### config.mk
export PLATFORM = ihp-sg13g2
export DESIGN_NAME = mem_lsu
export DESIGN_NICKNAME = d
export VERILOG_FILES = /design/src/rtl/mem_lsu.sv
export SDC_FILE = /design/constraint.sdc
export NUM_CORES = 1
export LEC_CHECK = 0
export BUFFER_PORTS_ARGS = -buffer_cell sg13g2_buf_2
export CAP_MARGIN = 20
export CORE_MARGIN = 25
export CORE_UTILIZATION = 40
export DETAILED_ROUTE_END_ITERATION = 8
export PLACE_DENSITY = 0.76
export SLEW_MARGIN = 25
export SYNTH_ARGS = -nofsm -noshare
export SYNTH_HDL_FRONTEND = slang
export SYNTH_SLANG_ARGS = --single-unit
### constraint.sdc
create_clock -name clk -period 4.7 [get_ports clk]
set_input_delay 0.94 -clock clk [delete_from_list [all_inputs] [get_ports clk]]
set_output_delay 0.94 -clock clk [all_outputs]
set_load 0.03 [all_outputs]
### src/rtl/mem_lsu.sv
// mem_lsu: load/store unit issuing on an SRAM-like bus.
// In-order tracker FIFO pairs bus responses with their originating request.
module mem_lsu #(
    parameter int DEPTH        = 2,
    parameter int REG_AW       = 5,
    parameter int PHYS_MASK_EN = 1
) (
    input  logic              clk,
    input  logic              rst,
    input  logic              req_valid,
    output logic              req_ready,
    input  logic [3:0]        req_op,
    input  logic [31:0]       req_addr,
    input  logic [31:0]       req_wdata,
    input  logic [31:0]       req_pc,
    input  logic [REG_AW-1:0] req_wd,
    output logic              data_req,
    output logic              data_wr,
    output logic [1:0]        data_size,
    output logic [31:0]       data_addr,
    output logic [31:0]       data_wdata,
    input  logic              data_addr_ok,
    input  logic              data_data_ok,
    input  logic [31:0]       data_rdata,
    output logic              wb_valid,
    output logic              wb_wreg,
    output logic [REG_AW-1:0] wb_wd,
    output logic [31:0]       wb_wdata,
    output logic [31:0]       wb_pc,
    output logic              exc_valid,
    output logic [4:0]        exc_code,
    output logic [31:0]       exc_badvaddr,
    output logic [31:0]       exc_pc,
    output logic              busy
);

    localparam int PW = (DEPTH > 1) ? $clog2(DEPTH) : 1;
    localparam int CW = $clog2(DEPTH + 1);

    logic [CW-1:0]     count_q, count_d;
    logic [PW-1:0]     wptr_q, wptr_d;
    logic [PW-1:0]     rptr_q, rptr_d;

    logic [3:0]        op_mem  [DEPTH];
    logic [1:0]        off_mem [DEPTH];
    logic [REG_AW-1:0] wd_mem  [DEPTH];
    logic [31:0]       pc_mem  [DEPTH];

    logic              wb_valid_q, wb_valid_d;
    logic              wb_wreg_q, wb_wreg_d;
    logic [REG_AW-1:0] wb_wd_q, wb_wd_d;
    logic [31:0]       wb_wdata_q, wb_wdata_d;
    logic [31:0]       wb_pc_q, wb_pc_d;

    logic              exc_valid_q, exc_valid_d;
    logic [4:0]        exc_code_q, exc_code_d;
    logic [31:0]       exc_badvaddr_q, exc_badvaddr_d;
    logic [31:0]       exc_pc_q, exc_pc_d;

    logic              is_load;
    logic              is_store;
    logic [1:0]        size;
    logic              misal;
    logic              aligned_op;
    logic              not_full;
    logic              push;
    logic              pop;

    logic [3:0]        head_op;
    logic [1:0]        head_off;
    logic [7:0]        rd_byte;
    logic [15:0]       rd_half;
    logic [31:0]       load_data;

    // Operation decode and alignment check
    always_comb begin
        is_load  = 1'b0;
        is_store = 1'b0;
        size     = 2'd0;
        case (req_op)
            4'd0, 4'd1: begin is_load = 1'b1;  size = 2'd0; end
            4'd2, 4'd3: begin is_load = 1'b1;  size = 2'd1; end
            4'd4:       begin is_load = 1'b1;  size = 2'd2; end
            4'd8:       begin is_store = 1'b1; size = 2'd0; end
            4'd9:       begin is_store = 1'b1; size = 2'd1; end
            4'd10:      begin is_store = 1'b1; size = 2'd2; end
            default:    ;
        endcase
        misal = ((size == 2'd1) && req_addr[0]) ||
                ((size == 2'd2) && (req_addr[1:0] != 2'b00));
    end

    assign aligned_op = (is_load || is_store) && !misal;
    assign not_full   = (count_q != CW'(DEPTH));
    assign push       = req_valid && aligned_op && not_full && data_addr_ok;
    assign pop        = data_data_ok && (count_q != '0);

    // Bus request drive; misaligned and NOP requests are consumed without bus traffic
    always_comb begin
        data_req   = req_valid && aligned_op && not_full && !rst;
        data_wr    = data_req && is_store;
        data_size  = size;
        data_addr  = (PHYS_MASK_EN != 0) ? {3'b000, req_addr[28:0]} : req_addr;
        data_wdata = 32'd0;
        if (is_store) begin
            case (size)
                2'd0:    data_wdata = {4{req_wdata[7:0]}};
                2'd1:    data_wdata = {2{req_wdata[15:0]}};
                default: data_wdata = req_wdata;
            endcase
        end
        req_ready  = aligned_op ? (data_addr_ok && not_full) : 1'b1;
    end

    // Head entry load-data extraction
    always_comb begin
        head_op  = op_mem[rptr_q];
        head_off = off_mem[rptr_q];
        case (head_off)
            2'd0:    rd_byte = data_rdata[7:0];
            2'd1:    rd_byte = data_rdata[15:8];
            2'd2:    rd_byte = data_rdata[23:16];
            default: rd_byte = data_rdata[31:24];
        endcase
        rd_half = head_off[1] ? data_rdata[31:16] : data_rdata[15:0];
        case (head_op)
            4'd0:    load_data = {{24{rd_byte[7]}}, rd_byte};
            4'd1:    load_data = {24'd0, rd_byte};
            4'd2:    load_data = {{16{rd_half[15]}}, rd_half};
            4'd3:    load_data = {16'd0, rd_half};
            4'd4:    load_data = data_rdata;
            default: load_data = 32'd0;
        endcase
    end

    // Next-state for occupancy, pointers, completion and exception registers
    always_comb begin
        count_d = count_q;
        case ({push, pop})
            2'b10:   count_d = count_q + 1'b1;
            2'b01:   count_d = count_q - 1'b1;
            default: ;
        endcase
        wptr_d = wptr_q;
        if (push) begin
            wptr_d = (wptr_q == PW'(DEPTH - 1)) ? '0 : wptr_q + 1'b1;
        end
        rptr_d = rptr_q;
        if (pop) begin
            rptr_d = (rptr_q == PW'(DEPTH - 1)) ? '0 : rptr_q + 1'b1;
        end

        wb_valid_d = pop;
        wb_wreg_d  = wb_wreg_q;
        wb_wd_d    = wb_wd_q;
        wb_wdata_d = wb_wdata_q;
        wb_pc_d    = wb_pc_q;
        if (pop) begin
            wb_wreg_d  = !head_op[3];
            wb_wd_d    = wd_mem[rptr_q];
            wb_wdata_d = load_data;
            wb_pc_d    = pc_mem[rptr_q];
        end

        exc_valid_d    = req_valid && (is_load || is_store) && misal;
        exc_code_d     = exc_code_q;
        exc_badvaddr_d = exc_badvaddr_q;
        exc_pc_d       = exc_pc_q;
        if (exc_valid_d) begin
            exc_code_d     = is_store ? 5'd5 : 5'd4;
            exc_badvaddr_d = req_addr;
            exc_pc_d       = req_pc;
        end
    end

    // Control state with asynchronous clear
    always_ff @(posedge clk or posedge rst) begin
        if (rst) begin
            count_q        <= '0;
            wptr_q         <= '0;
            rptr_q         <= '0;
            wb_valid_q     <= 1'b0;
            wb_wreg_q      <= 1'b0;
            wb_wd_q        <= '0;
            wb_wdata_q     <= '0;
            wb_pc_q        <= '0;
            exc_valid_q    <= 1'b0;
            exc_code_q     <= '0;
            exc_badvaddr_q <= '0;
            exc_pc_q       <= '0;
        end else begin
            count_q        <= count_d;
            wptr_q         <= wptr_d;
            rptr_q         <= rptr_d;
            wb_valid_q     <= wb_valid_d;
            wb_wreg_q      <= wb_wreg_d;
            wb_wd_q        <= wb_wd_d;
            wb_wdata_q     <= wb_wdata_d;
            wb_pc_q        <= wb_pc_d;
            exc_valid_q    <= exc_valid_d;
            exc_code_q     <= exc_code_d;
            exc_badvaddr_q <= exc_badvaddr_d;
            exc_pc_q       <= exc_pc_d;
        end
    end

    // Tracker payload; contents are only read while count marks them live
    always_ff @(posedge clk) begin
        if (push) begin
            op_mem[wptr_q]  <= req_op;
            off_mem[wptr_q] <= req_addr[1:0];
            wd_mem[wptr_q]  <= req_wd;
            pc_mem[wptr_q]  <= req_pc;
        end
    end

    assign wb_valid     = wb_valid_q;
    assign wb_wreg      = wb_wreg_q;
    assign wb_wd        = wb_wd_q;
    assign wb_wdata     = wb_wdata_q;
    assign wb_pc        = wb_pc_q;
    assign exc_valid    = exc_valid_q;
    assign exc_code     = exc_code_q;
    assign exc_badvaddr = exc_badvaddr_q;
    assign exc_pc       = exc_pc_q;
    assign busy         = (count_q != '0);

endmodule

==> run summary, run 1 <==
P per Cell Area = 328 mW/mm²
Max FO, Critical Path = 8
largest net degree at the start of global routing = 9
# IOs = 353
Die Height = 269 µm
Via Count = 7,988
H-tree Lvls = 3
post-synthesis cell type count = 34
Startpoint Class = primary input
Placed Area = 0.0224 mm²
Die Wd = 269 µm
RR Startpoint = count_q[0]
Clock Latency Late Sink = 0.29 ns
Setup Skew = 0.00845 ns
Required @ worst endpoint = 3.76 ns
drt total wl = 45,500 µm
Core Util, Final = 0.512
leakage power = 1610 nW
maximum clock insertion buffer count = 3
Worst Hold Slack = 0.281 ns
GRT Residual Overflow = 0
Hold WC Path Type = flop to flop
crit share post-route = 0.657
CTS root buffer = buf_8
sequential-to-total area share from yosys stat = 0.582
initial core utilization = 0.408
area grow syn2layout = 25.7%
wire per inst = 33.0 µm
initial antenna violation count = 0
Fmax = 0.324 GHz
Setup crit start = req_op[1]
clock sink count = 228
Slew @ Worst Pin = 0.731 ns
Avg Cell Area, Syn = 21.2 µm²
Ant. Diodes = 0
Die ar. = 0.0724 mm²
CORE AREA = 0.0471 mm²
DP Worst Slack = 1.53 ns
top post-synthesis cells by area = dfrbpq_1, mux2_1, nand2_1
Placer Congestion = 0.605
IO buf count = 346
1st-pass router iterations = 4
post-synthesis cell type with the largest combined area = dfrbpq_1
DP HPWL = 37,200 µm
DRC violations left = 0
post-cts sizing count = 0
status = completed
Clock transition at path regs = 0.02 ns
first-pass GRT wire length = 66,700 µm
Fin. Hold Viols = 0
Yosys top cell area share = 0.582
Iter 0 DRT Violations = 359
Post-CTS Setup Bufs = 0
RSZ-0062 raised after global routing = false
vias per cell = 5.79
total track usage = 0.0808
max-fanout violation count = 0
maximum VDD drop = 0.00454 V
Post-Syn Area = 0.0192 mm²
post-route minimum period = 3.09 ns
fraction of layout cells with a size suffix above 1 = 0.290
layout filler cell count = 2,585
fin nets = 1,520
Antenna Violating Nets Remaining = 0
Setup TNS = 0 ns
min-delay src = wb_pc[23]
Critical Path AT = 2.15 ns
row cnt = 57
final worst setup slack = 1.61 ns
ys flop type = dfrbpq_1
Tap Cells = 0
critical path type = primary input to output pin
CTS tree = built
Hold-fix buffers, CTS = 0
TritonCTS Buffers = 38
crit path capture type = output pin
Cells after Synth = 906
Max-Cap Viols = 0
Final setup viols = 0
vias in the first global route = 8,527
Slew Limit Headroom = 0.709
Max Slew Vio Count = 0
synth warn = 1
synthesized flop and latch total = 228
final instance area = 0.0241 mm²
## report_power, final
group | switching [mW] | total (mW) | internal [mW]
logic | 1.24 | 2.16 | 0.919
clock network | 0.576 | 1.71 | 1.13
registers | 0.287 | 4.04 | 3.75
## state kept, by name (all words and copies together) (netlist names), 4 cells and up
name,flops
exc_pc,32
wd_mem,10
off_mem,4
wb_pc,32
pc_mem,64
op_mem,8
wb_wd,5
wb_wdata,32
exc_badvaddr,32
## cells in the mapped netlist, drive strengths merged, types with 5 or more instances
master and instances:
inv 36, a22oi 34, and2 13, buf 99
mux2 166, nor4 5, a221oi 19, nor2b 42
o21ai 58, nand2b 5, nand2 99, a21oi 68
dfrbpq 228, nand3b 12
## routing by layer
layer   part of all wire  routed length [µm]  track usage
Metal2              0.56               25400        0.208
Metal3              0.42               19300        0.124
Metal4             0.018                 821            0
Metal5                 0                   0            0
## per-stage QoR
step / std cells / power (mW)
after global routing: 1380 / 8.27
after CTS: 1380 / 7.96
after detailed placement: 1338 / 6.23
after global placement: 1338 / 6.17
final: 1380 / 7.91
after floorplan: 996 / 5.47
## critical path, cell delays in order
cell and delay (ns):
buf_2 0.08, buf_1 0.13, or2_1 0.13, o21ai_1 0.14, nand2_1 0.14, inv_4 0.04
buf_1 0.18, a22oi_1 0.12, a21oi_1 0.11, buf_2 0.14
## path summary, 6_finish.rpt
kind | endpoint | slack, ns | cells after the start
worst max-delay path | data_wdata[30] | 1.61 | 10
worst min-delay path | wb_pc[23] | 0.28 | 2
worst max register to register | pc_mem[1][19] | 2.68 | 7
worst min register to register | wb_pc[23] | 0.28 | 2
max in group asynchronous | wb_wdata[8] | 2.41 | 7
min in group asynchronous | wb_pc[1] | 0.95 | 2
## area by class of cell
cell class                 instances  area [µm²]  area share
multi-input combinational        541        6570       0.272
tie                               92         668      0.0277
timing repair buffer             441        3830       0.159
clock inverter                     1        10.9    0.000451
sequential                       228       11200       0.463
clock buffer                      41        1660      0.0690
inverter                          36         203     0.00843
## layout by cell type, fill, tap and decap left out, drive strengths merged
master | Yosys | final
nand4 | 1 | 1
tiehi | 1 | 86
or2 | 4 | 4
nor2 | 3 | 3
tielo | 1 | 6
nor3 | 2 | 2
nand2 | 99 | 99
mux2 | 166 | 166
buf | 99 | 482
a21oi | 68 | 68
a221oi | 19 | 19
nor4 | 5 | 5
dfrbpq | 228 | 228
inv | 36 | 37
nand2b | 5 | 5
a21o | 4 | 4
nor2b | 42 | 42
and2 | 13 | 13
a22oi | 34 | 34
or3 | 1 | 1
nand3b | 12 | 12
xnor2 | 4 | 4
mux4 | 1 | 1
o21ai | 58 | 58
## kinds of logic (layout without fill, tap and decap cells)
logic type,Yosys count,after routing,synth area share
DFF,228,228,0.582
muxes,167,167,0.159
other,2,92,0.000757
and+or+nand+nor,187,187,0.0835
AOI/OAI and AO/OA,183,183,0.0968
buffers and inverters,135,519,0.0748
xor gates and xnor gates,4,4,0.00303
Note: power is estimated with default switching activity, not from simulation.
==> run 2: changes to the inputs <==
- clock period: 4.7 -> 2.9 ns (I/O delays scaled with it)
==> run 2 against run 1 <==
Clock-buffer cell count stayed put. Worst hold slack worse by 0.00097 ns. Power is 62% higher. Design area is 0.68% higher. Critical path type unchanged. Highest routed layer is now Metal5.
==> run summary, run 2 (synthesized netlist as in run 1, its figures left out) <==
status = completed
post-route minimum period = 2.37 ns
TritonCTS Buffers = 38 (unchanged)
Hold WC Path Type = flop to flop
dpl cells = 1,353 (+1.1%)
Tap Cells = 0 (unchanged)
RSZ-0062 raised after global routing = false
first-pass GRT wire length = 65,800 µm (-1.3%)
area grow syn2layout = 26.5%
Post-CTS Setup Bufs = 0 (unchanged)
commonest cells after routing, fill and taps aside = buf_2, dfrbpq_1, mux2_1
routed length on Metal3 = 19,300 µm (+0.12%)
max reg flops = 64 (unchanged)
register area = 0.0112 mm² (unchanged)
leakage power = 1600 nW (-0.33%)
routed length on Metal2 = 25,300 µm (-0.66%)
DR top layer = Metal5
fin nets = 1,535 (+0.99%)
CTS root buffer = buf_8
initial core utilization = 0.408 (unchanged)
max-fanout violation count = 0 (unchanged)
crit share post-route = 0.817
fraction of layout cells with a size suffix above 1 = 0.291 (+0.00118)
Metal4 WL = 980 µm (+19%)
Fin. Hold Viols = 0 (unchanged)
Worst Hold Slack = 0.280 ns (-0.000969 ns)
Ant. Diodes = 0 (unchanged)
Pwr Total = 12.8 mW (+62%)
Slew @ Worst Pin = 0.398 ns (-0.332 ns)
Slew Limit Headroom = 0.841 (+0.132)
wire per inst = 32.6 µm (-1.0%)
CORE AREA = 0.0471 mm² (unchanged)
P per Cell Area = 527 mW/mm² (+61%)
CP Cell Sequence = buf_2 -> buf_1 -> or2_1 -> o21ai_1 -> nand2_1 -> inv_4 -> buf_1 -> a22oi_1 -> a21oi_1 -> buf_2
Setup crit start = req_op[1]
1st-pass router iterations = 4 (unchanged)
# IOs = 353 (unchanged)
total track usage = 0.0797 (-0.00112)
maximum VDD drop = 0.00517 V (+14%)
DP HPWL = 37,500 µm (+0.90%)
Via Count = 8,011 (+0.29%)
vias in the first global route = 8,421 (-1.2%)
Final setup viols = 0 (unchanged)
Critical Path AT = 1.79 ns (-0.36 ns)
vias per cell = 5.74 (-0.79%)
maximum clock insertion buffer count = 3 (unchanged)
Max-Cap Viols = 0 (unchanged)
Biggest register = pc_mem
IO buf count = 346 (unchanged)
Max Slew Vio Count = 0 (unchanged)
Clock transition at path regs = 0.02 ns (about the same)
drt total wl = 45,500 µm (about the same)
initial antenna violation count = 0 (unchanged)
GRT Residual Overflow = 0 (unchanged)
Clock Latency Late Sink = 0.29 ns (about the same)
Iter 0 DRT Violations = 357 (-0.56%)
row cnt = 57 (unchanged)
crit path capture type = output pin
min-delay src = wb_wd[1]
DRC violations left = 0 (unchanged)
H-tree Lvls = 3 (unchanged)
critical path type = primary input to output pin
Die Height = 269 µm (unchanged)
Finished Layout Cells = 1,395 (+1.1%)
Fmax = 0.422 GHz
Required @ worst endpoint = 2.32 ns (-1.44 ns)
clock sink count = 228 (unchanged)
Placer Congestion = 0.603 (-0.38%)
Max FO, Critical Path = 8 (unchanged)
layout filler cell count = 2,556 (-1.1%)
Die ar. = 0.0724 mm² (unchanged)
CP max-delay cell = buf_1
Antenna Violating Nets Remaining = 0 (unchanged)
Die Wd = 269 µm (unchanged)
Core Util, Final = 0.516 (+0.00347)
largest net degree at the start of global routing = 9 (unchanged)
Setup TNS = 0 ns (unchanged)
area of the multi-input gates = 0.00657 mm² (unchanged)
RR Startpoint = rptr_q
most common cell after layout, fill and taps aside = buf_2
Worst path max stage delay = 0.17 ns (about the same)
Hold-fix buffers, CTS = 0 (unchanged)
post-cts sizing count = 0 (unchanged)
Startpoint Class = primary input
Setup Skew = 0.00645 ns (-0.00199 ns)
CTS tree = built
## run 2: path summary, 6_finish.rpt
kind | to | slack, ns | cells past startpoint
setup reg to reg | wb_wdata[24] | 1.14 | 7
hold / removal | wb_wd[1] | 0.28 | 2
max in group asynchronous | exc_badvaddr[19] | 1.27 | 6
setup / recovery | data_wdata[31] | 0.53 | 10
min in group asynchronous | exc_code[0] | 0.61 | 2
hold reg to reg | wb_wd[1] | 0.28 | 2
## run 2: routing by layer
metal / GRT usage / vias to the layer above
Metal1: - / 4182
Metal2: 0.202 / 3703
Metal3: 0.123 / 124
Metal4: 0.00196 / 2
Metal5: 0 / -
## run 2: metrics by stage
stage	area, µm²	setup WS, ns
3_3_place_gp	22600	0.615
2_1_floorplan	19800	0.0237
3_5_place_dp	22600	0.528
4_1_cts	24300	0.556
6_report	24300	0.530
5_1_grt	24300	0.436
## run 2: where the power goes
group / internal (mW) / total [mW] / switching, mW
sequential: 6.09 / 6.54 / 0.457
clock: 1.83 / 2.75 / 0.920
combinational: 1.50 / 3.51 / 2.00
## run 2: area by class of cell
type,instances,area share
Timing Repair Buffer,456,0.164
Inverter,36,0.00837
Clock inverter,1,0.000448
Sequential cell,228,0.460
Multi-Input combinational cell,541,0.271
Clock buffer,41,0.0685
Tie cell,92,0.0275
## run 2: critical path, delay by kind of cell
family	cells	cell delay, ns
compound gates	3	0.37
buf+inv	5	0.56
simple gates	2	0.28
==> run 3: changes to the inputs <==
- clock period: 2.9 -> 2.28 ns (I/O delays scaled with it)
==> run 3 against run 2 <==
Worst setup slack worse by 0.22 ns. Combinational power is 27% higher. Flip-flop and latch count stayed put. Wire length is 0.17% lower. Sequential power is 28% higher. First-iteration DRC count is 24% higher. Cell count is 0.22% lower. Worst hold slack worse by 0.0017 ns. Clock-buffer cell count stayed put. Design area is 0.10% lower. Register-to-register slack worse by 0.39 ns. Critical path type unchanged. Largest cell class unchanged.
==> run summary, run 3 (synthesized netlist as in run 1, its figures left out) <==
status = completed
Max-Cap Viols = 0 (unchanged)
Die Height = 269 µm (unchanged)
commonest cells after routing, fill and taps aside = buf_2, dfrbpq_1, mux2_1
RSZ-0062 raised after global routing = false
Setup TNS = 0 ns (unchanged)
Slew @ Worst Pin = 0.435 ns (+0.0367 ns)
row cnt = 57 (unchanged)
vias per cell = 5.70 (-0.72%)
CORE AREA = 0.0471 mm² (unchanged)
Post-CTS Setup Bufs = 0 (unchanged)
GRT Residual Overflow = 0 (unchanged)
CTS root buffer = buf_8
# IOs = 353 (unchanged)
initial antenna violation count = 0 (unchanged)
post-route minimum period = 1.97 ns
P per Cell Area = 672 mW/mm² (+27%)
Antenna Violating Nets Remaining = 0 (unchanged)
Clock transition at path regs = 0.02 ns (about the same)
Fmax = 0.507 GHz
Max FO, Critical Path = 8 (unchanged)
Fin. Hold Viols = 0 (unchanged)
max reg flops = 64 (unchanged)
Startpoint Class = primary input
maximum VDD drop = 0.00782 V (+51%)
total track usage = 0.0802 (+0.000459)
Hold-fix buffers, CTS = 0 (unchanged)
Critical Path AT = 1.52 ns (-0.27 ns)
Worst Hold Slack = 0.278 ns (-0.00166 ns)
Required @ worst endpoint = 1.82 ns (-0.50 ns)
Hold WC Path Type = flop to flop
post-cts sizing count = 0 (unchanged)
routed length on Metal3 = 19,400 µm (+0.72%)
fraction of layout cells with a size suffix above 1 = 0.292 (+0.00135)
initial core utilization = 0.408 (unchanged)
IO buf count = 346 (unchanged)
Final setup viols = 0 (unchanged)
area grow syn2layout = 26.4%
Placer Congestion = 0.605 (+0.35%)
crit share post-route = 0.866
Iter 0 DRT Violations = 443 (+24%)
Die Wd = 269 µm (unchanged)
Finished Layout Cells = 1,392 (-0.22%)
Ant. Diodes = 0 (unchanged)
maximum clock insertion buffer count = 3 (unchanged)
first-pass GRT wire length = 66,300 µm (+0.81%)
Max Slew Vio Count = 0 (unchanged)
dpl cells = 1,350 (-0.22%)
1st-pass router iterations = 5 (+1)
Tap Cells = 0 (unchanged)
drt total wl = 45,500 µm (-0.17%)
Via Count = 7,936 (-0.94%)
Biggest register = pc_mem
Die ar. = 0.0724 mm² (unchanged)
critical path type = primary input to output pin
leakage power = 1600 nW (-0.40%)
vias in the first global route = 8,547 (+1.5%)
routed length on Metal2 = 25,200 µm (-0.23%)
Clock Latency Late Sink = 0.29 ns (about the same)
Metal4 WL = 837 µm (-15%)
Setup Skew = 0.00664 ns (+0.000187 ns)
DP HPWL = 37,500 µm (+0.15%)
H-tree Lvls = 3 (unchanged)
most common cell after layout, fill and taps aside = buf_2
TritonCTS Buffers = 38 (unchanged)
Slew Limit Headroom = 0.826 (-0.0146)
CTS tree = built
max-fanout violation count = 0 (unchanged)
DRC violations left = 0 (unchanged)
crit path capture type = output pin
largest net degree at the start of global routing = 9 (unchanged)
clock sink count = 228 (unchanged)
wire per inst = 32.7 µm (about the same)
fin nets = 1,532 (-0.20%)
==> run 3: cell count changes in the layout (fill, tap and decap cells not counted), sizes merged <==
cell  previous run  this run
buf            497       494
==> run 3: worst paths after layout <==
| path | startpoint | end | slack (ns) | depth (start not counted) |
|---|---|---|---|---|
| min in group asynchronous | rst | count_q[0] | 0.63 | 3 |
| worst max register to register | count_q[0] | wd_mem[1][0] | 0.75 | 6 |
| worst max-delay path | req_op[1] | data_wdata[24] | 0.31 | 7 |
| max in group asynchronous | rst | wb_pc[8] | 0.93 | 6 |
| worst min-delay path | wb_pc[2] | wb_pc[2] | 0.28 | 2 |
| worst min register to register | wb_pc[2] | wb_pc[2] | 0.28 | 2 |
==> run 3: where the power goes <==
| group | internal, mW | switching, mW |
|---|---|---|
| clock | 2.33 | 1.19 |
| sequential | 7.74 | 0.599 |
| combinational | 1.91 | 2.53 |
==> run 3: critical path, stage by stage <==
cell	delay, ns
buf_2	0.10
nand3b_1	0.10
a21oi_1	0.13
a21oi_1	0.31
nand2_1	0.17
a21oi_1	0.11
buf_2	0.14
==> run 3: final cells by class <==
| class | count | area [µm²] |
|---|---|---|
| flip-flops and latches | 228 | 11200 |
| tie cells | 92 | 668 |
| inverters | 36 | 207 |
| repair buffers | 453 | 3960 |
| fillers | 2594 | 22800 |
| multi-input cells | 541 | 6570 |
| clock buffers | 41 | 1660 |
| clock inverters | 1 | 10.9 |
==> run 3: per-layer routing <==
layer	track usage	part of all wire	up-vias
Metal5	0	0	-
Metal4	0.000474	0.018	0
Metal3	0.124	0.43	111
Metal2	0.204	0.55	3637
Metal1	-	-	4188
==> run 3: per-stage QoR <==
stage	worst slack [ns]	instance area, µm²	total power [mW]	utilization
finish	0.307	24300	16.3	0.515
global route	0.184	24300	17.0	0.515
CTS	0.318	24300	16.4	0.515
detailed placement	0.156	22600	12.9	0.480
global placement	0.222	22600	12.7	0.480
floorplan	0.231	19800	11.3	-
